This run uses the ASAP7 PDK with modified .lib files. The gates' delay, capacitance and power values were changed, so the results differ from those of the original ASAP7. The other PDK files (.lef, .gds, wire RC) are unchanged.

**config.mk**
```make
export PLATFORM = asap7
export DESIGN_NAME = dm_port_arbiter_flat
export DESIGN_NICKNAME = d
export VERILOG_FILES = /design/src/rtl/dm_port_arbiter_pkg.sv /design/src/rtl/dm_port_arbiter_if.sv /design/src/rtl/dm_burst_counter.sv /design/src/rtl/dm_port_arbiter.sv /design/src/flat_wrapper.sv
export SDC_FILE = /design/constraint.sdc
export NUM_CORES = 1
export LEC_CHECK = 0
export BC_NLDM_LIB_FILES = /design/modified/asap7sc7p5t_AO_RVT_FF_nldm_211120.lib /design/modified/asap7sc7p5t_INVBUF_RVT_FF_nldm_220122.lib /design/modified/asap7sc7p5t_OA_RVT_FF_nldm_211120.lib /design/modified/asap7sc7p5t_SIMPLE_RVT_FF_nldm_211120.lib /design/modified/asap7sc7p5t_SEQ_RVT_FF_nldm_220123.lib
export BUFFER_PORTS_ARGS = -buffer_cell BUFx2_ASAP7_75t_R
export CAP_MARGIN = 20
export CORE_ASPECT_RATIO = 1.2
export CORE_MARGIN = 2
export CORE_UTILIZATION = 45
export CORNER = BC
export CTS_BUF_LIST = BUFx4_ASAP7_75t_R
export DETAILED_ROUTE_END_ITERATION = 10
export HOLD_SLACK_MARGIN = 3.0
export PLACE_DENSITY = 0.84
export RECOVER_POWER = 100
export SLEW_MARGIN = 0
export SYNTH_ARGS = -nofsm -noshare
export SYNTH_HDL_FRONTEND = slang
export SYNTH_HIERARCHICAL = 1
export SYNTH_MINIMUM_KEEP_SIZE = 0
export SYNTH_SLANG_ARGS = --single-unit
```
**constraint.sdc**
```tcl
# times in ps, capacitances in fF
create_clock -name clk -period 239 [get_ports clk]
set_input_delay 11.95 -clock clk [delete_from_list [all_inputs] [get_ports clk]]
set_output_delay 11.95 -clock clk [all_outputs]
set_load 10 [all_outputs]
```
**src/rtl/dm_port_arbiter_pkg.sv**
```systemverilog
// Shared definitions for the data-memory port arbiter and the DMA engine.
package dm_port_arbiter_pkg;

  typedef enum logic [1:0] {
    IDLE  = 2'd0,
    BURST = 2'd1,
    DONE  = 2'd2
  } dmaState_t;

  localparam logic [3:0] BE_WORD = 4'b1111;

  // A burst base must be word aligned and fall inside the addressable memory.
  function automatic logic baseValid(input logic [31:0] base, input int unsigned addrW);
    logic [31:0] hi;
    hi = base >> (addrW + 2);
    return (base[1:0] == 2'b00) && (hi == '0);
  endfunction

endpackage

```
**src/rtl/dm_port_arbiter_if.sv**
```systemverilog
// CPU, DMA and memory-side signals of the data-memory port arbiter.
interface dm_port_arbiter_if #(
  parameter int unsigned ADDR_W  = 11,
  parameter int unsigned BURST_W = 4
);
  logic               cpu_req;
  logic               cpu_we;
  logic [3:0]         cpu_be;
  logic [31:0]        cpu_addr;
  logic [31:0]        cpu_wdata;
  logic [31:0]        cpu_rdata;
  logic               cpu_stall;

  logic               dma_start;
  logic               dma_we;
  logic [31:0]        dma_base;
  logic [BURST_W-1:0] dma_len;
  logic [31:0]        dma_wdata;
  logic               dma_wready;
  logic [31:0]        dma_rdata;
  logic               dma_rvalid;
  logic               dma_busy;
  logic               dma_done;
  logic               dma_err;

  logic               mem_we;
  logic [3:0]         mem_be;
  logic [ADDR_W-1:0]  mem_addr;
  logic [31:0]        mem_wdata;
  logic [31:0]        mem_rdata;

  // Arbiter view.
  modport slave (
    input  cpu_req, cpu_we, cpu_be, cpu_addr, cpu_wdata,
    output cpu_rdata, cpu_stall,
    input  dma_start, dma_we, dma_base, dma_len, dma_wdata,
    output dma_wready, dma_rdata, dma_rvalid, dma_busy, dma_done, dma_err,
    output mem_we, mem_be, mem_addr, mem_wdata,
    input  mem_rdata
  );

  // Environment view: pipeline, DMA engine and memory.
  modport master (
    output cpu_req, cpu_we, cpu_be, cpu_addr, cpu_wdata,
    input  cpu_rdata, cpu_stall,
    output dma_start, dma_we, dma_base, dma_len, dma_wdata,
    input  dma_wready, dma_rdata, dma_rvalid, dma_busy, dma_done, dma_err,
    input  mem_we, mem_be, mem_addr, mem_wdata,
    output mem_rdata
  );

endinterface

```
**src/rtl/dm_burst_counter.sv**
```systemverilog
// DMA burst address/beat counter: loads on start, advances one word per
// DMA-won beat, wraps at the top of memory and flags the last beat.
module dm_burst_counter #(
  parameter int unsigned ADDR_W  = 11,
  parameter int unsigned BURST_W = 4
) (
  input  logic               clk,
  input  logic               reset,
  input  logic               load,
  input  logic [ADDR_W-1:0]  loadAddr,
  input  logic [BURST_W-1:0] loadLen,
  input  logic               step,
  output logic [ADDR_W-1:0]  addrQ,
  output logic               lastBeat
);

  logic [BURST_W-1:0] beat;
  logic [BURST_W-1:0] lenQ;

  // Address wraps naturally modulo 2^ADDR_W.
  always_ff @(posedge clk) begin
    if (reset) begin
      addrQ <= '0;
      beat  <= '0;
      lenQ  <= '0;
    end else if (load) begin
      addrQ <= loadAddr;
      beat  <= '0;
      lenQ  <= loadLen;
    end else if (step) begin
      addrQ <= addrQ + ADDR_W'(1);
      beat  <= beat + BURST_W'(1);
    end
  end

  assign lastBeat = (beat == lenQ);

endmodule

```
**src/rtl/dm_port_arbiter.sv**
```systemverilog
// Shares the single-port data memory between the M-stage CPU port and a
// word-burst DMA engine. CPU wins unless it is idle or DMA has waited too long.
module dm_port_arbiter
  import dm_port_arbiter_pkg::*;
#(
  parameter int unsigned ADDR_W   = 11,
  parameter int unsigned BURST_W  = 4,
  parameter int unsigned MAX_WAIT = 4
) (
  input  logic            clk,
  input  logic            reset,
  dm_port_arbiter_if.slave bus
);

  localparam int unsigned WAIT_W = $clog2(MAX_WAIT + 1);
  localparam logic [WAIT_W-1:0] WAIT_LIMIT = WAIT_W'(MAX_WAIT);

  dmaState_t         state;
  logic              weQ;
  logic [WAIT_W-1:0] waitCnt;
  logic [ADDR_W-1:0] addrQ;
  logic              lastBeat;
  logic              inBurst;
  logic              dmaWin;
  logic              startAccept;
  logic              unusedCpuAddrBits;

  assign inBurst     = (state == BURST);
  assign dmaWin      = inBurst && (!bus.cpu_req || (waitCnt == WAIT_LIMIT));
  assign startAccept = (state == IDLE) && bus.dma_start;
  assign unusedCpuAddrBits = ^{bus.cpu_addr[31:ADDR_W+2], bus.cpu_addr[1:0]};

  dm_burst_counter #(
    .ADDR_W (ADDR_W),
    .BURST_W(BURST_W)
  ) counter (
    .clk     (clk),
    .reset   (reset),
    .load    (startAccept),
    .loadAddr(bus.dma_base[ADDR_W+1:2]),
    .loadLen (bus.dma_len),
    .step    (dmaWin),
    .addrQ   (addrQ),
    .lastBeat(lastBeat)
  );

  assign bus.cpu_rdata  = bus.mem_rdata;
  assign bus.cpu_stall  = inBurst & bus.cpu_req & dmaWin;
  assign bus.dma_wready = dmaWin & weQ;
  assign bus.dma_busy   = (state != IDLE);

  // Memory port mux; a write is never issued during a reset cycle.
  always_comb begin
    if (dmaWin) begin
      bus.mem_we    = weQ;
      bus.mem_be    = BE_WORD;
      bus.mem_addr  = addrQ;
      bus.mem_wdata = bus.dma_wdata;
    end else begin
      bus.mem_we    = bus.cpu_req & bus.cpu_we;
      bus.mem_be    = bus.cpu_be;
      bus.mem_addr  = bus.cpu_addr[ADDR_W+1:2];
      bus.mem_wdata = bus.cpu_wdata;
    end
    if (reset) bus.mem_we = 1'b0;
  end

  // Burst FSM with registered read-beat data, done pulse and sticky error.
  always_ff @(posedge clk) begin
    if (reset) begin
      state          <= IDLE;
      weQ            <= 1'b0;
      waitCnt        <= '0;
      bus.dma_rvalid <= 1'b0;
      bus.dma_rdata  <= '0;
      bus.dma_done   <= 1'b0;
      bus.dma_err    <= 1'b0;
    end else begin
      bus.dma_rvalid <= dmaWin && !weQ;
      bus.dma_done   <= 1'b0;
      if (dmaWin && !weQ) bus.dma_rdata <= bus.mem_rdata;
      case (state)
        IDLE: begin
          if (bus.dma_start) begin
            weQ     <= bus.dma_we;
            waitCnt <= '0;
            if (!baseValid(bus.dma_base, ADDR_W)) begin
              bus.dma_err  <= 1'b1;
              bus.dma_done <= 1'b1;
              state        <= DONE;
            end else begin
              bus.dma_err <= 1'b0;
              state       <= BURST;
            end
          end
        end
        BURST: begin
          if (dmaWin) begin
            waitCnt <= '0;
            if (lastBeat) begin
              bus.dma_done <= 1'b1;
              state        <= DONE;
            end
          end else begin
            waitCnt <= waitCnt + WAIT_W'(1);
          end
        end
        DONE:    state <= IDLE;
        default: state <= IDLE;
      endcase
    end
  end

endmodule

```
**src/flat_wrapper.sv**
```systemverilog
// flat-port wrapper written by rule: the top's interface ports become plain ports
module dm_port_arbiter_flat import dm_port_arbiter_pkg::*;
#(
  parameter int unsigned ADDR_W   = 11,
  parameter int unsigned BURST_W  = 4,
  parameter int unsigned MAX_WAIT = 4
)
  (clk, reset, bus_cpu_req, bus_cpu_we, bus_cpu_be, bus_cpu_addr, bus_cpu_wdata, bus_cpu_rdata, bus_cpu_stall, bus_dma_start, bus_dma_we, bus_dma_base, bus_dma_len, bus_dma_wdata, bus_dma_wready, bus_dma_rdata, bus_dma_rvalid, bus_dma_busy, bus_dma_done, bus_dma_err, bus_mem_we, bus_mem_be, bus_mem_addr, bus_mem_wdata, bus_mem_rdata);
  dm_port_arbiter_if #(.ADDR_W(ADDR_W), .BURST_W(BURST_W)) bus_i ();
  input  logic clk;
  input  logic reset;
  input wire logic [$bits(bus_i.cpu_req)-1:0] bus_cpu_req;
  input wire logic [$bits(bus_i.cpu_we)-1:0] bus_cpu_we;
  input wire logic [$bits(bus_i.cpu_be)-1:0] bus_cpu_be;
  input wire logic [$bits(bus_i.cpu_addr)-1:0] bus_cpu_addr;
  input wire logic [$bits(bus_i.cpu_wdata)-1:0] bus_cpu_wdata;
  output wire logic [$bits(bus_i.cpu_rdata)-1:0] bus_cpu_rdata;
  output wire logic [$bits(bus_i.cpu_stall)-1:0] bus_cpu_stall;
  input wire logic [$bits(bus_i.dma_start)-1:0] bus_dma_start;
  input wire logic [$bits(bus_i.dma_we)-1:0] bus_dma_we;
  input wire logic [$bits(bus_i.dma_base)-1:0] bus_dma_base;
  input wire logic [$bits(bus_i.dma_len)-1:0] bus_dma_len;
  input wire logic [$bits(bus_i.dma_wdata)-1:0] bus_dma_wdata;
  output wire logic [$bits(bus_i.dma_wready)-1:0] bus_dma_wready;
  output wire logic [$bits(bus_i.dma_rdata)-1:0] bus_dma_rdata;
  output wire logic [$bits(bus_i.dma_rvalid)-1:0] bus_dma_rvalid;
  output wire logic [$bits(bus_i.dma_busy)-1:0] bus_dma_busy;
  output wire logic [$bits(bus_i.dma_done)-1:0] bus_dma_done;
  output wire logic [$bits(bus_i.dma_err)-1:0] bus_dma_err;
  output wire logic [$bits(bus_i.mem_we)-1:0] bus_mem_we;
  output wire logic [$bits(bus_i.mem_be)-1:0] bus_mem_be;
  output wire logic [$bits(bus_i.mem_addr)-1:0] bus_mem_addr;
  output wire logic [$bits(bus_i.mem_wdata)-1:0] bus_mem_wdata;
  input wire logic [$bits(bus_i.mem_rdata)-1:0] bus_mem_rdata;
  assign bus_i.cpu_req = bus_cpu_req;
  assign bus_i.cpu_we = bus_cpu_we;
  assign bus_i.cpu_be = bus_cpu_be;
  assign bus_i.cpu_addr = bus_cpu_addr;
  assign bus_i.cpu_wdata = bus_cpu_wdata;
  assign bus_cpu_rdata = bus_i.cpu_rdata;
  assign bus_cpu_stall = bus_i.cpu_stall;
  assign bus_i.dma_start = bus_dma_start;
  assign bus_i.dma_we = bus_dma_we;
  assign bus_i.dma_base = bus_dma_base;
  assign bus_i.dma_len = bus_dma_len;
  assign bus_i.dma_wdata = bus_dma_wdata;
  assign bus_dma_wready = bus_i.dma_wready;
  assign bus_dma_rdata = bus_i.dma_rdata;
  assign bus_dma_rvalid = bus_i.dma_rvalid;
  assign bus_dma_busy = bus_i.dma_busy;
  assign bus_dma_done = bus_i.dma_done;
  assign bus_dma_err = bus_i.dma_err;
  assign bus_mem_we = bus_i.mem_we;
  assign bus_mem_be = bus_i.mem_be;
  assign bus_mem_addr = bus_i.mem_addr;
  assign bus_mem_wdata = bus_i.mem_wdata;
  assign bus_i.mem_rdata = bus_mem_rdata;
  dm_port_arbiter #(.ADDR_W(ADDR_W), .BURST_W(BURST_W), .MAX_WAIT(MAX_WAIT)) u_core (.clk(clk), .reset(reset), .bus(bus_i));
endmodule
```
**asap7_excerpts/config.mk**
```make
# From asap7/config.mk (excerpt)
# The design's config.mk overrides what is set with ?=.
export DONT_USE_CELLS          = *x1p*_ASAP7* *xp*_ASAP7*
export DONT_USE_CELLS          += SDF* ICG*
export IO_PLACER_H             ?= M4
export IO_PLACER_V             ?= M5
export PLACE_DENSITY ?= 0.60
export MIN_ROUTING_LAYER       ?= M2
export MIN_CLK_ROUTING_LAYER   ?= M4
export MAX_ROUTING_LAYER       ?= M7
```
**asap7_excerpts/tech.lef**
```lef
# From asap7/lef/asap7_tech_1x_201209.lef (excerpt)
LAYER M2
  TYPE ROUTING ;
  DIRECTION HORIZONTAL ;
  WIDTH 0.018 ;
  PITCH 0.045 0.036 ;
END M2
LAYER M3
  TYPE ROUTING ;
  DIRECTION VERTICAL ;
  PITCH 0.036 ;
  WIDTH 0.018 ;
END M3
LAYER M4
  TYPE ROUTING ;
  DIRECTION HORIZONTAL ;
  PITCH 0.048 ;
  WIDTH 0.024 ;
END M4
LAYER M5
  TYPE ROUTING ;
  DIRECTION VERTICAL ;
  PITCH 0.048 ;
  WIDTH 0.024 ;
END M5
LAYER M6
  TYPE ROUTING ;
  DIRECTION HORIZONTAL ;
  PITCH 0.064 ;
  WIDTH 0.032 ;
END M6
LAYER M7
  TYPE ROUTING ;
  DIRECTION VERTICAL ;
  PITCH 0.064 ;
  WIDTH 0.032 ;
  TYPE ROUTING ;
  DIRECTION VERTICAL ;
END M7
# From asap7/lef/asap7sc7p5t_28_R_1x_220121a.lef (excerpt)
SITE asap7sc7p5t
  CLASS CORE ;
  SIZE 0.054 BY 0.270 ;
END asap7sc7p5t
```
**asap7_excerpts/setRC.tcl**
```tcl
# From asap7/setRC.tcl (excerpt)
# kohm/um and fF/um, for estimates until the routed wires are extracted.
set_layer_rc -layer M2 -resistance 4.62311E-02 -capacitance 1.84542E-01
set_layer_rc -layer M3 -resistance 3.63251E-02 -capacitance 1.53955E-01
set_layer_rc -layer M4 -resistance 2.03083E-02 -capacitance 1.89434E-01
set_layer_rc -layer M5 -resistance 1.93005E-02 -capacitance 1.71593E-01
set_layer_rc -layer M6 -resistance 1.18619E-02 -capacitance 1.76146E-01
set_layer_rc -layer M7 -resistance 1.25311E-02 -capacitance 1.47030E-01
set_wire_rc -signal -resistance 3.23151E-02 -capacitance 1.73323E-01
set_wire_rc -clock -resistance 5.13971E-02 -capacitance 1.44549E-01
```
**asap7_excerpts/modified/cells.lib**
```liberty
/* Modified .lib (not the original ASAP7 values) */
/* An excerpt, not the whole library; the values are the modified ones that the flow read. Cells:
   for some kinds of gate, the type with the most total area after synthesis (run 1). It also covers
   part of the worst setup path after layout (run 1). Delay tables are given for some arcs of that
   path, cut to the rows and columns near its slews and loads. Of an arc's conditions, only those
   that set its delay on the path are kept. Further tables are examples, with their first few index
   points only. Units and nominal conditions, the same in each file, are given once. Everything else
   is left out. */
/* /design/modified/asap7sc7p5t_AO_RVT_FF_nldm_211120.lib (modified) */
library (asap7sc7p5t_AO_RVT_FF_nldm_211120) {
  delay_model : table_lookup;
  capacitive_load_unit (1,ff);
  leakage_power_unit : "1pW";
  time_unit : "1ps";
  voltage_unit : "1V";
  input_threshold_pct_fall : 50;
  input_threshold_pct_rise : 50;
  nom_voltage : 0.77;
  output_threshold_pct_fall : 50;
  output_threshold_pct_rise : 50;
  slew_lower_threshold_pct_fall : 10;
  slew_lower_threshold_pct_rise : 10;
  slew_upper_threshold_pct_fall : 90;
  slew_upper_threshold_pct_rise : 90;
  lu_table_template (delay_template_7x7_x1) {
    variable_1 : input_net_transition;
    variable_2 : total_output_net_capacitance;
  }
  cell (AO21x1_ASAP7_75t_R) {
    area : 0.08748;
    leakage_power () {
      value : 59.0509;
    }
    pin (Y) {
      direction : output;
      function : "(A1 * A2) + (B)";
      timing () {
        related_pin : "B";
        timing_sense : positive_unate;
        timing_type : combinational;
        when : "(!A1 * A2)";
        cell_rise (delay_template_7x7_x1) {
          index_1 ("10, 20");
          index_2 ("0.72, 1.44");
          values ( \
            "8.5189, 10.0356", \
            "10.0464, 11.5945" \
          );
        }
      }
    }
    pin (A1) {
      direction : input;
      capacitance : 0.613808;
    }
    pin (A2) {
      direction : input;
      capacitance : 0.627831;
    }
    pin (B) {
      direction : input;
      capacitance : 0.628118;
    }
  }
}
/* /design/modified/asap7sc7p5t_INVBUF_RVT_FF_nldm_220122.lib (modified) */
library (asap7sc7p5t_INVBUF_RVT_FF_nldm_211120) {
  lu_table_template (delay_template_7x7_x1) {
    variable_1 : input_net_transition;
    variable_2 : total_output_net_capacitance;
  }
  power_lut_template (power_template_7x7_x1) {
    variable_1 : input_transition_time;
    variable_2 : total_output_net_capacitance;
  }
  cell (BUFx2_ASAP7_75t_R) {
    area : 0.0729;
    leakage_power () {
      value : 109.593;
    }
    pin (Y) {
      direction : output;
      function : "A";
      internal_power () {
        related_pin : "A";
        rise_power (power_template_7x7_x1) {
          index_1 ("5, 10");
          index_2 ("1.44, 2.88");
          values ( \
            "0.229813, 0.240301", \
            "0.222934, 0.232066" \
          );
        }
      }
    }
    pin (A) {
      direction : input;
      capacitance : 0.582812;
    }
  }
  cell (BUFx3_ASAP7_75t_R) {
    area : 0.08748;
    pin (Y) {
      direction : output;
      function : "A";
      timing () {
        related_pin : "A";
        timing_sense : positive_unate;
        timing_type : combinational;
        cell_rise (delay_template_7x7_x1) {
          index_1 ("5, 10, 20");
          index_2 ("23.04, 46.08");
          values ( \
            "23.5067, 38.5974", \
            "24.6091, 39.6975", \
            "26.6, 41.6998" \
          );
        }
      }
    }
    pin (A) {
      direction : input;
      capacitance : 0.700448;
    }
  }
  cell (INVx1_ASAP7_75t_R) {
    area : 0.04374;
    leakage_power () {
      value : 40.4441;
    }
    pin (Y) {
      direction : output;
      function : "!A";
    }
    pin (A) {
      direction : input;
      capacitance : 0.96404;
    }
  }
  cell (INVx2_ASAP7_75t_R) {
    area : 0.05832;
    pin (Y) {
      direction : output;
      function : "!A";
      timing () {
        related_pin : "A";
        timing_sense : negative_unate;
        timing_type : combinational;
        cell_rise (delay_template_7x7_x1) {
          index_1 ("10, 20, 40");
          index_2 ("2.88, 5.76, 11.52");
          values ( \
            "9.89395, 14.3033, 23.1581", \
            "13.065, 18.3731, 27.2239", \
            "17.3433, 24.5457, 35.1983" \
          );
        }
      }
    }
    pin (A) {
      direction : input;
      capacitance : 1.86183;
    }
  }
}
/* /design/modified/asap7sc7p5t_OA_RVT_FF_nldm_211120.lib (modified) */
library (asap7sc7p5t_OA_RVT_FF_nldm_211120) {
  lu_table_template (delay_template_7x7_x1) {
    variable_1 : input_net_transition;
    variable_2 : total_output_net_capacitance;
  }
  power_lut_template (power_template_7x7_x1) {
    variable_1 : input_transition_time;
    variable_2 : total_output_net_capacitance;
  }
  cell (OA211x2_ASAP7_75t_R) {
    area : 0.11664;
    leakage_power () {
      value : 173.595;
    }
    pin (Y) {
      direction : output;
      function : "(A1 * B * C) + (A2 * B * C)";
      timing () {
        related_pin : "A1";
        timing_sense : positive_unate;
        timing_type : combinational;
        cell_rise (delay_template_7x7_x1) {
          index_1 ("5, 10, 20");
          index_2 ("1.44, 2.88");
          values ( \
            "19.359, 22.2435", \
            "20.7787, 23.5675", \
            "23.5121, 26.3686" \
          );
        }
      }
      internal_power () {
        related_pin : "C";
        when : "(!A1 * A2 * B)";
        rise_power (power_template_7x7_x1) {
          index_1 ("5, 10");
          index_2 ("1.44, 2.88");
          values ( \
            "0.232196, 0.238266", \
            "0.230043, 0.235908" \
          );
        }
      }
    }
    pin (A1) {
      direction : input;
      capacitance : 0.546578;
    }
    pin (A2) {
      direction : input;
      capacitance : 0.576123;
    }
    pin (B) {
      direction : input;
      capacitance : 0.441387;
    }
    pin (C) {
      direction : input;
      capacitance : 0.451734;
    }
  }
}
/* /design/modified/asap7sc7p5t_SIMPLE_RVT_FF_nldm_211120.lib (modified) */
library (asap7sc7p5t_SIMPLE_RVT_FF_nldm_250407) {
  lu_table_template (delay_template_7x7) {
    variable_1 : input_net_transition;
    variable_2 : total_output_net_capacitance;
  }
  cell (AND2x2_ASAP7_75t_R) {
    area : 0.08748;
    pin (Y) {
      direction : output;
      function : "(A * B)";
      timing () {
        related_pin : "A";
        timing_sense : positive_unate;
        timing_type : combinational;
        cell_rise (delay_template_7x7) {
          index_1 ("20, 40, 80");
          index_2 ("1.44, 2.88, 5.76");
          values ( \
            "17.2108, 19.7066, 24.0005", \
            "19.6972, 22.2424, 26.6125", \
            "23.0521, 25.6796, 30.113" \
          );
        }
      }
    }
    pin (A) {
      direction : input;
      capacitance : 0.605114;
    }
    pin (B) {
      direction : input;
      capacitance : 0.617402;
    }
  }
  cell (AND3x1_ASAP7_75t_R) {
    area : 0.08748;
    cell_leakage_power : 52.8755;
    leakage_power () {
      value : 52.8755;
    }
    pin (Y) {
      direction : output;
      function : "(A * B * C)";
    }
    pin (A) {
      direction : input;
      capacitance : 0.699055;
    }
    pin (B) {
      direction : input;
      capacitance : 0.655318;
    }
    pin (C) {
      direction : input;
      capacitance : 0.690596;
    }
  }
  cell (NAND2x1_ASAP7_75t_R) {
    area : 0.08748;
    cell_leakage_power : 115.376;
    leakage_power () {
      value : 115.376;
    }
    pin (Y) {
      direction : output;
      function : "(!A) + (!B)";
      timing () {
        related_pin : "A";
        timing_sense : negative_unate;
        timing_type : combinational;
        cell_rise (delay_template_7x7) {
          index_1 ("5, 10");
          index_2 ("0.72, 1.44");
          values ( \
            "9.07328, 11.4159", \
            "10.991, 13.3476" \
          );
        }
      }
    }
    pin (A) {
      direction : input;
      capacitance : 1.04661;
    }
    pin (B) {
      direction : input;
      capacitance : 1.04813;
    }
  }
  cell (NOR2x1_ASAP7_75t_R) {
    area : 0.08748;
    cell_leakage_power : 44.4967;
    leakage_power () {
      value : 44.4967;
    }
    pin (Y) {
      direction : output;
      function : "(!A * !B)";
      timing () {
        related_pin : "A";
        timing_sense : negative_unate;
        timing_type : combinational;
        cell_rise (delay_template_7x7) {
          index_1 ("5, 10");
          index_2 ("0.72, 1.44");
          values ( \
            "5.49154, 7.02048", \
            "6.47794, 8.05568" \
          );
        }
      }
    }
    pin (A) {
      direction : input;
      capacitance : 1.34001;
    }
    pin (B) {
      direction : input;
      capacitance : 1.35815;
    }
  }
  cell (OR4x1_ASAP7_75t_R) {
    area : 0.10206;
    cell_leakage_power : 75.802;
    leakage_power () {
      value : 75.802;
    }
    pin (Y) {
      direction : output;
      function : "(A) + (B) + (C) + (D)";
      timing () {
        related_pin : "A";
        timing_sense : positive_unate;
        timing_type : combinational;
        cell_rise (delay_template_7x7) {
          index_1 ("5, 10, 20");
          index_2 ("0.72, 1.44, 2.88");
          values ( \
            "9.56564, 11.5407, 15.2447", \
            "10.9324, 12.9098, 16.6247", \
            "12.8164, 14.8333, 18.5798" \
          );
        }
      }
    }
    pin (A) {
      direction : input;
      capacitance : 0.899994;
    }
    pin (B) {
      direction : input;
      capacitance : 0.840694;
    }
    pin (C) {
      direction : input;
      capacitance : 0.838898;
    }
    pin (D) {
      direction : input;
      capacitance : 0.863707;
    }
  }
  cell (XNOR2x2_ASAP7_75t_R) {
    area : 0.16038;
    cell_leakage_power : 200.675;
    leakage_power () {
      value : 200.675;
    }
    pin (Y) {
      direction : output;
      function : "(A * B) + (!A * !B)";
      timing () {
        related_pin : "A";
        timing_sense : non_unate;
        timing_type : combinational;
        cell_rise (delay_template_7x7) {
          index_1 ("5, 10");
          index_2 ("1.44, 2.88");
          values ( \
            "18.0397, 20.0123", \
            "19.0449, 21.0222" \
          );
        }
      }
    }
    pin (A) {
      direction : input;
      capacitance : 1.32033;
    }
    pin (B) {
      direction : input;
      capacitance : 1.23749;
    }
  }
}
/* /design/modified/asap7sc7p5t_SEQ_RVT_FF_nldm_220123.lib (modified) */
library (asap7sc7p5t_SEQ_RVT_FF_nldm_220123) {
  lu_table_template (delay_template_7x7) {
    variable_1 : input_net_transition;
    variable_2 : total_output_net_capacitance;
  }
  power_lut_template (passive_power_template_7x1) {
    variable_1 : input_transition_time;
  }
  cell (DFFHQNx1_ASAP7_75t_R) {
    area : 0.2916;
    leakage_power () {
      value : 137.135;
    }
    pin (QN) {
      direction : output;
      function : "IQN";
      timing () {
        related_pin : "CLK";
        timing_sense : non_unate;
        timing_type : rising_edge;
        cell_fall (delay_template_7x7) {
          index_1 ("10, 20, 40");
          index_2 ("1.44, 2.88, 5.76");
          values ( \
            "28.361, 32.7522, 39.485", \
            "30.4252, 34.8117, 41.5468", \
            "33.4053, 37.7908, 44.5257" \
          );
        }
      }
    }
    pin (CLK) {
      direction : input;
      capacitance : 0.642072;
      internal_power () {
        when : "(!D * !QN)";
        fall_power (passive_power_template_7x1) {
          index_1 ("5, 10");
          values ( \
            "0.70074, 0.695084" \
          );
        }
      }
    }
    pin (D) {
      direction : input;
      capacitance : 0.76426;
    }
    ff (IQN,IQNN) {
      clocked_on : "CLK";
      next_state : "!D";
    }
  }
}
```
(results with the modified .lib)
Yosys cells after proc, flatten, opt, wreduce, memory -nomap -nowiden
Index checks and enable logic that the tools add are counted.

Register bits: 60. Bits of input ports: 174.

Add/subtract/negate cells: 3. Equality and inequality tests: 6. Muxes and demuxes: 20. Bitwise logic cells: 4. Reduce and logical (&&, ||, !) cells: 17.

Operators by type and width (count): two-way mux 11 bit (3); zero test 32 bit (1); two-way mux 32 bit (1); adder 11 x 1 -> 11 bit, second input constant (1); two-way mux 2 bit (4); two-way mux 1 bit (6); two-way mux 3 bit (2); != test 2 bit, second input constant (3); one-hot mux 3 bit (2 select lines) (1); nonzero test 2 bit (3); adder 4 x 1 -> 4 bit, second input constant (1); bitwise AND 1 bit (4); == test 4 bit (1); logical AND 1 bit (4); zero test 2 bit (2); two-way mux 4 bit (1); one-hot mux 2 bit (2 select lines) (1); AND reduction 2 bit (2); adder 3 x 1 -> 3 bit, second input constant (1); == test 3 bit, second input constant (1); AND reduction 3 bit (1); == test 2 x 1 -> 1 bit, second input constant (1); zero test 1 bit (2); one-hot mux 1 bit (2 select lines) (1); 2 further kinds (2).

Longest topological paths before layout
Gate-level depths: netlist (run 1).

Depth in word-level cells: 5. Gate-level depth with buffers: 10. Gate-level depth less buffers: 8.

Cells and area by module
The synthesis (run 1) kept the hierarchy.

By module, submodules not included: dm_port_arbiter (times used 1, cells an instance 344, area each 38.010 µm², sequential area each 11.956 µm²); dm_burst_counter (times used 1, cells an instance 127, area each 16.096 µm², sequential area each 5.540 µm²).

Least setup slack after synthesis (run 1)
No wires, ideal clock.

Path kind: reg2reg. From: register u_core.state[0]. To: register u_core.counter.addrQ[5]. Data arrival time: 213.0 ps. Required time: 228.8 ps. Setup slack: 15.7 ps. Stages on the path, launching flop included: 11. Period minus slack after synthesis: 223.3 ps. Path through: DFFHQNx1 > INVx2 > AND2x2 > NAND2x1 > BUFx2 > INVx1 > BUFx2 > INVx5 > OR3x1 > OR4x2 > NAND3x2.

Word-level cells in the longest chain between the ends: 3. Elaborated cells on any way between the ends: 6. Those cells by class: eq/ne (1); mux (1); reduce/logical (4).

Ends and longest elaborated chain: start: declaration (line dm_port_arbiter.sv:18) `dmaState_t state;`; start signal: assignment (line dm_port_arbiter.sv:71) `state <= IDLE;`; start signal: assignment (line dm_port_arbiter.sv:90) `state <= DONE;`; start signal: assignment (line dm_port_arbiter.sv:93) `state <= BURST;`; == test 2 x 1 -> 1 bit (line dm_port_arbiter.sv:28) `assign inBurst = (state == BURST);`; logical AND 1 bit (line dm_port_arbiter.sv:29) `assign dmaWin = inBurst && (!bus.cpu_req || (waitCnt == WAIT_LIMIT));`; net u_core.dmaWin (line dm_port_arbiter.sv:24) `logic dmaWin;`; nonzero test 2 bit (no line); end signal: assignment (line dm_burst_counter.sv:27) `addrQ <= loadAddr;`; end signal: assignment (line dm_burst_counter.sv:31) `addrQ <= addrQ + ADDR_W'(1);`; end: declaration (line dm_burst_counter.sv:13) `output logic [ADDR_W-1:0] addrQ,`.

The timed path passes the listed nets, and every way through them passes these cells. A chain may end at the register's enable or synchronous reset.

Worst setup path after layout (run 1)
From: register u_core.state[0]. To: output bus_mem_wdata[20].

Word-level cells in the longest chain between the ends: 3.

Ends and longest elaborated chain: == test 2 x 1 -> 1 bit (line dm_port_arbiter.sv:28); logical AND 1 bit (line dm_port_arbiter.sv:29); two-way mux 32 bit (line dm_port_arbiter.sv:54) `if (dmaWin) begin`; end: declaration (line flat_wrapper.sv:33) `output wire logic [$bits(bus_i.mem_wdata)-1:0] bus_mem_wdata;`.

Every way passes these cells.

Use of the excerpt's cells after synthesis (run 1)
Cells by type: DFFHQNx1 (count 60, total area 17.496 µm²); BUFx2 (count 64, total area 4.666 µm²); OA211x2 (count 40, total area 4.666 µm²); AO21x1 (count 53, total area 4.636 µm²); AND3x1 (count 51, total area 4.461 µm²); OR4x1 (count 37, total area 3.776 µm²); INVx1 (count 56, total area 2.449 µm²); XNOR2x2 (count 10, total area 1.604 µm²); NAND2x1 (count 15, total area 1.312 µm²); AND2x2 (count 9, total area 0.787 µm²); BUFx3 (count 6, total area 0.525 µm²); NOR2x1 (count 6, total area 0.525 µm²); INVx2 (count 2, total area 0.117 µm²); types not in the excerpt (23) (count 62, total area 7.086 µm²); all cells (count 471, total area 54.106 µm²).

Slew, load and delay along the final worst setup path (run 1)
With extracted wires. A load is pins plus wire; the timer also models wire resistance, so a delay can differ from the table's value at that load.

Path kind: reg2out. Clock arrival at the launching flip-flop: 34.2 ps.

Arcs: DFFHQNx1 (timing arc CLK -> QN, transitions rise -> fall, input wire delay 0.0 ps, input transition 15.1 ps, output load 4.39 fF, arc delay 37.2 ps, output arrival 71.4 ps); INVx2 (timing arc A -> Y, transitions fall -> rise, input wire delay 0.3 ps, input transition 25.4 ps, output load 5.54 fF, arc delay 19.4 ps, output arrival 91.0 ps); AND2x2 (timing arc A -> Y, transitions rise -> rise, input wire delay 0.4 ps, input transition 25.9 ps, output load 1.84 fF, arc delay 18.6 ps, output arrival 110.1 ps); BUFx3 (timing arc A -> Y, transitions rise -> rise, input wire delay 0.1 ps, input transition 9.8 ps, output load 41.92 fF, arc delay 17.8 ps, output arrival 127.9 ps); AND3x1 (timing arc B -> Y, transitions rise -> rise, input wire delay 39.0 ps, input transition 132.0 ps, output load 0.71 fF, arc delay 29.5 ps, output arrival 196.5 ps); AO21x1 (timing arc B -> Y, transitions rise -> rise, input wire delay 0.1 ps, input transition 11.0 ps, output load 1.21 fF, arc delay 9.6 ps, output arrival 206.2 ps); BUFx2 (timing arc A -> Y, transitions rise -> rise, input wire delay 0.2 ps, input transition 8.6 ps, output load 10.47 fF, arc delay 19.0 ps, output arrival 225.3 ps).

Data arrival time: 226.6 ps. Required time: 227.0 ps. Setup slack: 0.4 ps.

(results with the modified .lib)
==> run metrics, run 1 <==
status finished, final reports clean; Synth area leader DFFHQNx1; CP Data Arrival Time approximately 230 ps; Seq/Total Area, Yosys 0.3234; TNS Setup 0 ps; Syn Inst Count 471; CTS Buf Count 9; Leak ~53 nW; worst setup path start u_core/state[0]; total track usage 0.09624; Net Sw Power 0.3819 mW; Crit Reg-Reg Startpoint u_core/state[0]; WHS Path Cells 4; Iteration-0 DRC Markers 159; Yosys top cell area share 0.3234; reg2reg end u_core/counter/addrQ[5]; Max FO, Critical Path between 50 and 60; routed wire length 1874 um; Worst Hold Class input port to flip-flop; Layout Skew ~2.7 ps; worst setup path class flip-flop to primary output; Routed M4 length 234 um; asr flop ratio synth 0; Die Ht 16.01 um; Final Cycle Share 0.9982; reg2reg setup slack about 14 ps; R2R depth 8; drt drc 0; die area 224.3 um^2; Num Clock Sinks 60; M3 WL post-DR 802 um; Worst-path clk slew 15 ps; Clock Latency Late Sink 35 ps; max cap viols 0; area of the multi-input gates 28.49 um^2; RSZ-0062 raised after global routing false; Area Growth Syn to Fin 37.75%; vias in the first global route 5174; fill count 626; Setup crit end kind primary output; FF/Latch Area 17.50 um^2; Clock Power Share 0.314; largest net degree at the start of global routing 53; Hold Crit Start bus_dma_base[7]; Worst path slowest cell DFFHQNx1; Avg Inst Size Synth 0.1149 um^2; pins over their slew limit 0; via count 5454; commonest non-fill, non-tap cell in the layout BUFx2; antenna viol nets, final 0; Placer Congestion 0.5727; Setup Viol. Count Final 0; dominant cells by area after synthesis DFFHQNx1 (32%), BUFx2 (8.6%), OA211x2 (8.6%); Crit path largest cell delay 37 ps; M2 Wirelength roughly 570 um; ratio of cells with drive above 1 in the final layout 0.5568; hpwl dp between 1500 and 2000 um; Starting Density 0.4690; # diodes 0; Port Buffer Count 270; Post-Syn Area around 54 um^2; H-Tree Depth 3; clock root cell BUFx4; grt ovf 0; Sw Ratio 0.3878; wire per inst between 2 and 2.5 um; maximum clock path buffer count 2; via/cell ratio roughly 6.8; ys flop type DFFHQNx1; Cell variety after synth 36; maximum VDD drop 0.006632 V; most frequent cells in the layout BUFx2 (292), DFFHQNx1 (60), INVx1 (56); IO Pins 292; fin cells around 800; P per Cell Area 13210 nW/um^2; Pint 0.6028 mW; Post-Place Cells 767; combinational power share 0.296; critical path, cell by cell INVx2 -> AND2x2 -> BUFx3 -> AND3x1 -> AO21x1 -> BUFx2; first-pass detailed-route iteration total 4; syn nets 645; PostCTS Resize Cnt 0; Placeable Area around 120 um^2; fmax 4192 MHz; Slew headroom 0.5873; nets 882; Worst EP required approximately 230 ps; Synth Warn # 34; Die W approximately 14 um; critical path launch point type flip-flop; Hold Path Sink u_core/counter/addrQ[5]; global-route wire length before repair between 2000 and 3000 um; row count 43; Hold Violations, Final 0; Tightest Pin Transition 132.1 ps; CTS tree built; Sequential Power Share 0.390; Seq cells post-synth 60; minimum clock period after layout 238.6 ps
kinds of logic after synthesis:
logic type	count (synthesis)	synth area share
simple gates	153	0.2711
buf+inv	131	0.1501
compound gates	116	0.2229
flops	60	0.3234
xor+xnor	11	0.03261
sequential cells by signal, indices dropped and copies added, names as in the netlist:
name / cells
u_core/weQ: 1
u_core/waitCnt: 3
u_core/counter/addrQ: 11
u_core/bus.dma_err: 1
u_core/counter/beat: 4
u_core/counter/lenQ: 4
u_core/bus.dma_rvalid: 1
u_core/bus.dma_done: 1
u_core/state: 2
u_core/bus.dma_rdata: 32
cells in the mapped netlist (2+ instances only):
library cell / n
OA211x2: 40
BUFx3: 6
OR2x2: 5
NAND2x1: 15
AND5x1: 3
AND2x2: 9
OR3x1: 9
INVx2: 2
OR4x2: 2
AOI21x1: 3
OA21x2: 7
BUFx2: 64
OAI21x1: 4
DFFHQNx1: 60
AND4x1: 6
AO22x1: 2
AOI211x1: 2
OR4x1: 37
OR3x2: 3
NOR2x1: 6
AO32x1: 4
XNOR2x2: 10
AND3x1: 51
OR5x1: 2
AO21x1: 53
INVx1: 56
how the worst max path moves through the flow:
stage | end | depth (start not counted)
final | bus_mem_wdata[20] | 6
after global routing | bus_mem_wdata[4] | 6
after CTS | bus_mem_we | 6
after detailed placement | u_core/counter/addrQ[5] | 8
after global placement | u_core/counter/addrQ[5] | 8
after floorplan | u_core/counter/addrQ[5] | 10
worst max-delay path, delay by kind of cell (launching register included):
kind / cells / cell delay [ps]
AND/OR/NAND/NOR: 2 / 48
buffers and inverters: 3 / 56
AO/OA/AOI/OAI: 1 / 10
flip-flops: 1 / 37
per-stage QoR:
step	worst slack, ps	power (mW)	area [um^2]	hold WS [ps]	utilization
CTS	3.955	0.9878	74.61	3.923	0.6467
detailed placement	17.27	0.6822	72.01	26.36	0.6242
global placement	19.60	0.6803	72.01	26.16	0.6242
global route	1.345	1.008	74.53	3.015	0.6461
floorplan	15.72	0.5922	54.11	16.37	-
finish	0.4259	0.9848	74.53	4.525	0.6461
power groups by stage:
stage               clock, mW  sequential (mW)  combinational (mW)
finish                  0.310            0.384               0.292
global route            0.324            0.384               0.300
CTS                     0.312            0.384               0.292
detailed placement          0            0.396               0.286
global placement            0            0.396               0.285
floorplan                   0            0.393               0.199
what timing repair did:
action,4_1_cts,5_1_grt
setup endpoints to repair,0,0
hold buffers,15,1
hold endpoints to repair,10,1
setup buffers,0,0
final cells by class:
type	count	area share
Timing Repair Buffer	298	0.2934
Multi-Input combinational cell	280	0.3822
Clock inverter	7	0.007825
Inverter	59	0.03580
Sequential cell	60	0.2347
Clock buffer	9	0.01232
Tap cell	86	0.03365
routing by layer:
layer	vias up	global-route usage	share of wire
M1	2101	-	-
M2	2685	0.1760	0.31
M3	470	0.1733	0.43
M4	198	0.04793	0.12
M5	0	0.08060	0.14
M6	0	0	0
M7	-	0	0
(Power assumes the default switching activity.)
==> run 2, diff against run 1 <==
--- a/config.mk
+++ b/config.mk
@@ -15,7 +15,7 @@
 export CTS_BUF_LIST = BUFx4_ASAP7_75t_R
 export DETAILED_ROUTE_END_ITERATION = 10
 export HOLD_SLACK_MARGIN = 3.0
-export PLACE_DENSITY = 0.84
+export PLACE_DENSITY = 0.89
 export RECOVER_POWER = 100
 export SLEW_MARGIN = 0
 export SYNTH_ARGS = -nofsm -noshare
(results with the modified .lib)
==> run metrics, run 2 (same netlist as run 1, synthesis figures left out) <==
row count 43; Worst Hold Class input port to flip-flop; nets 880; TNS Setup 0 ps; Clock Latency Late Sink 34 ps; Area Growth Syn to Fin 37.16%; maximum clock path buffer count 2; Leak 52.67 nW; Post-Place Cells 766; drt drc 0; CTS tree built; hpwl dp 1537 um; Placer Congestion just under 0.6; Placeable Area between 100 and 150 um^2; commonest non-fill, non-tap cell in the layout BUFx2; routed wire length 1903 um; Hold Violations, Final 0; fin cells 797; Port Buffer Count 270; wire per inst 2.388 um; Slew headroom 0.6320; Layout Skew roughly 2.4 ps; Iteration-0 DRC Markers 145; Die W ~14 um; grt ovf 0; die area 224.3 um^2; via count between 5000 and 6000; # diodes 0; status finished, final reports clean; RSZ-0062 raised after global routing false; max FFs per register 32; first-pass detailed-route iteration total 4; IO Pins a little under 300; largest net degree at the start of global routing 53; Worst-path clk slew 14 ps; Final Cycle Share 0.9682; Max FO, Critical Path 52; minimum clock period after layout 231.4 ps; via/cell ratio 6.908; fmax 4322 MHz; most frequent cells in the layout BUFx2 (291), DFFHQNx1 (60), INVx1 (58); Num Clock Sinks 60; CP Data Arrival Time 219 ps; H-Tree Depth 3; ratio of cells with drive above 1 in the final layout 0.5513; vias in the first global route 5178; total track usage 0.09712; Top reg by flops u_core/bus.dma_rdata; critical path launch point type flip-flop; Setup crit end kind primary output; worst setup path class flip-flop to primary output; Starting Density 0.4690; CTS Buf Count 9; max cap viols 0; maximum VDD drop approximately 0.0057 V; PostCTS Resize Cnt 0; Top Registers u_core/bus.dma_rdata (32), u_core/counter/addrQ (11); Die Ht roughly 16 um; P per Cell Area 13060 nW/um^2; antenna viol nets, final 0; Tightest Pin Transition 117.8 ps; Worst EP required 227 ps; clock root cell BUFx4; pins over their slew limit 0; global-route wire length before repair 2812 um; Setup Buffers After CTS 0; Setup Viol. Count Final 0
## run 2: report_power, final
| part | switching, mW | total (mW) | internal, mW |
|---|---|---|---|
| Clock | 0.181 | 0.294 | 0.113 |
| Sequential | 0.0109 | 0.384 | 0.373 |
| Combinational | 0.179 | 0.291 | 0.111 |
| Total | 0.372 | 0.969 | 0.597 |
## run 2: worst max-delay path, stage by stage, from the launching register on
cell and delay (ps):
DFFHQNx1 37, INVx2 19, AND2x2 19, BUFx3 22
AND3x1 28, AO21x1 10, BUFx2 19
## run 2: timing repair
action / CTS / global route
endpoints found under the hold margin: 10 / 0
hold buffers: 15 / 0
setup endpoints to repair: 0 / 0
## run 2: final timing paths
path / startpoint / endpoint / slack [ps] / depth (start not counted)
setup / recovery: u_core/state[0] / bus_mem_wdata[3] / 8 / 6
hold reg to reg: u_core/counter/beat[3] / u_core/counter/beat[3] / 44 / 2
setup reg to reg: u_core/state[0] / u_core/counter/addrQ[5] / 26 / 9
hold / removal: bus_dma_base[8] / u_core/counter/addrQ[6] / 6 / 4
## run 2: routing by layer
layer,routed length (um),share of wire,up-vias,global-route usage
M1,-,-,2096,-
M2,567,0.30,2725,0.1755
M4,249,0.13,189,0.05181
M7,0,0,-,0
M5,231,0.12,0,0.06690
M6,0,0,0,0
M3,855,0.45,496,0.1848
## run 2: final cells by class
type | instances | area [um^2]
clock buffer | 9 | 0.9185
clock inverter | 7 | 0.4957
sequential | 60 | 17.50
timing repair buffer | 296 | 21.65
multi-input combinational | 280 | 28.47
inverter | 59 | 2.668
fill | 595 | 41.14
tap | 86 | 2.508
## run 2: through the flow
step,hold slack (ps),power (mW),instance area (um^2),utilization,setup WS [ps]
2_1_floorplan,16.37,0.5922,54.11,-,15.72
3_3_place_gp,25.99,0.6796,71.81,0.6225,36.32
3_5_place_dp,26.31,0.6817,71.81,0.6225,35.53
4_1_cts,4.614,0.9711,74.31,0.6442,21.70
5_1_grt,4.148,0.9907,74.21,0.6433,7.656
6_report,5.774,0.9690,74.21,0.6433,7.610
==> run 3, diff against run 2 <==
--- a/config.mk
+++ b/config.mk
@@ -16,7 +16,7 @@
 export DETAILED_ROUTE_END_ITERATION = 10
 export HOLD_SLACK_MARGIN = 3.0
 export PLACE_DENSITY = 0.89
-export RECOVER_POWER = 100
+export RECOVER_POWER = 50
 export SLEW_MARGIN = 0
 export SYNTH_ARGS = -nofsm -noshare
 export SYNTH_HDL_FRONTEND = slang
(results with the modified .lib)
==> run metrics, run 3 (same netlist as run 1, synthesis figures left out) <==
status finished, final reports clean; Area Growth Syn to Fin 37.21%; drt drc 0; minimum clock period after layout 226.8 ps; CP Data Arrival Time 215 ps; fill count slightly below 600; critical path, cell by cell INVx2 -> AND2x2 -> BUFx3 -> AND3x1 -> AO21x1 -> BUFx2; worst setup path class flip-flop to primary output; max cap viols 0; Crit path largest cell delay 37 ps; vias in the first global route approximately 5200; max FFs per register 32; most frequent cells in the layout BUFx2 (290), DFFHQNx1 (60), INVx1 (58); Worst-path clk slew around 14 ps; M2 Wirelength between 500 and 600 um; Max FO, Critical Path 52; via/cell ratio between 6 and 7; R2R depth 9; Hold Crit Start bus_dma_base[8]; cell area after layout 74.24 um^2; wire per inst approximately 2.4 um; Crit Reg-Reg Startpoint u_core/state[0]; Top reg by flops u_core/bus.dma_rdata; # diodes 0; die area roughly 220 um^2; critical path launch point type flip-flop; ratio of cells with drive above 1 in the final layout 0.5527; Top Registers u_core/bus.dma_rdata (32), u_core/counter/addrQ (11); Clock Latency Late Sink 34 ps; Placeable Area about 120 um^2; largest net degree at the start of global routing 53; Area after DPL 71.81 um^2; fmax between 4000 and 5000 MHz; Slew headroom 0.6484; global-route wire length before repair 2812 um; commonest non-fill, non-tap cell in the layout BUFx2; reg2reg setup slack around 25 ps; CTS Buf Count 9; Sequential Power Share 0.396; hpwl dp approximately 1500 um; post-layout utilization of the core 0.6436; H-Tree Depth 3; pins over their slew limit 0; Top delay family on crit path buffers and inverters; crit path to bus_mem_wdata[3]; Sw Ratio 0.3835; Worst path slowest cell DFFHQNx1; Setup Buffers After CTS 0; via count 5457; clock root cell BUFx4; Routed M4 length 250 um; TNS Setup 0 ps; maximum clock path buffer count 2; total track usage 0.09712; Port Buffer Count 270; routed wire length between 1500 and 2000 um; reg2reg end u_core/counter/addrQ[5]; PostCTS Resize Cnt 0; Placer Congestion 0.5883; worst setup path start u_core/state[0]; Num Clock Sinks 60; first-pass detailed-route iteration total 4; CTS tree built; Worst EP required 227 ps; Worst Hold Class input port to flip-flop; Iteration-0 DRC Markers 142; Setup Viol. Count Final 0; Die W 14.01 um; Die Ht between 15 and 20 um; maximum VDD drop 0.005693 V; grt ovf 0; antenna viol nets, final 0; Clock Power Share 0.304; Hold Violations, Final 0; P per Cell Area around 13000 nW/um^2; worst path buffer plus inverter count 3; Setup crit end kind primary output; nets 880; Layout Skew 2.380 ps; Tightest Pin Transition 112.5 ps; Pint 0.5973 mW; Net Sw Power 0.3716 mW; instance count on the critical path 6; combinational power share 0.300; IO Pins 292; Final Cycle Share 0.9490; Leak roughly 53 nW; row count 43; RSZ-0062 raised after global routing false; Starting Density 0.4690; M3 WL post-DR about 860 um
[run 3: worst reg2reg max path: stages, from the launching register on]
cell      delay (ps)
DFFHQNx1          37
INVx2             19
AND2x2            19
NAND2x1           11
INVx1              9
BUFx2             22
INVx5             17
OR3x1             24
OR4x2             34
NAND3x2           14
[run 3: power by group through the flow]
stage	logic, mW	registers (mW)	clock network (mW)
floorplan	0.199	0.393	0
global placement	0.284	0.396	0
detailed placement	0.286	0.396	0
CTS	0.292	0.384	0.295
global route	0.299	0.384	0.307
finish	0.291	0.384	0.294
[run 3: timing repair]
action | CTS | global route
hold endpoints to repair | 10 | 0
setup endpoints to repair | 0 | 0
hold buffers | 15 | 0
[run 3: layout make-up]
type | instances | area (um^2) | area share
Tap cell | 86 | 2.508 | 0.03378
Timing Repair Buffer | 296 | 21.67 | 0.2918
Clock inverter | 7 | 0.4957 | 0.006677
Sequential cell | 60 | 17.50 | 0.2357
Multi-Input combinational cell | 280 | 28.49 | 0.3837
Inverter | 59 | 2.668 | 0.03594
Clock buffer | 9 | 0.9185 | 0.01237
[run 3: how the worst min path moves through the flow]
stage / endpoint / slack (ps) / cells past startpoint
CTS: u_core/counter/addrQ[6] / 5 / 4
global placement: u_core/counter/addrQ[1] / 26 / 3
global route: u_core/counter/lenQ[3] / 4 / 3
finish: u_core/counter/addrQ[6] / 5 / 4
detailed placement: u_core/counter/addrQ[1] / 26 / 3
floorplan: u_core/counter/addrQ[1] / 16 / 2
[run 3: per-layer routing]
layer,global-route usage,share of wire
M2,0.1755,0.30
M3,0.1848,0.45
M4,0.05181,0.13
M5,0.06690,0.12
M6,0,0
M7,0,0
[run 3: per-stage QoR]
step	total power [mW]	hold slack (ps)	worst slack, ps	instances
after CTS	0.9711	4.614	21.70	797
after detailed placement	0.6817	26.31	35.53	766
after global placement	0.6796	25.99	36.32	766
final	0.9690	5.459	12.20	797
after floorplan	0.5922	16.37	15.72	471
after global routing	0.9907	4.148	7.656	797
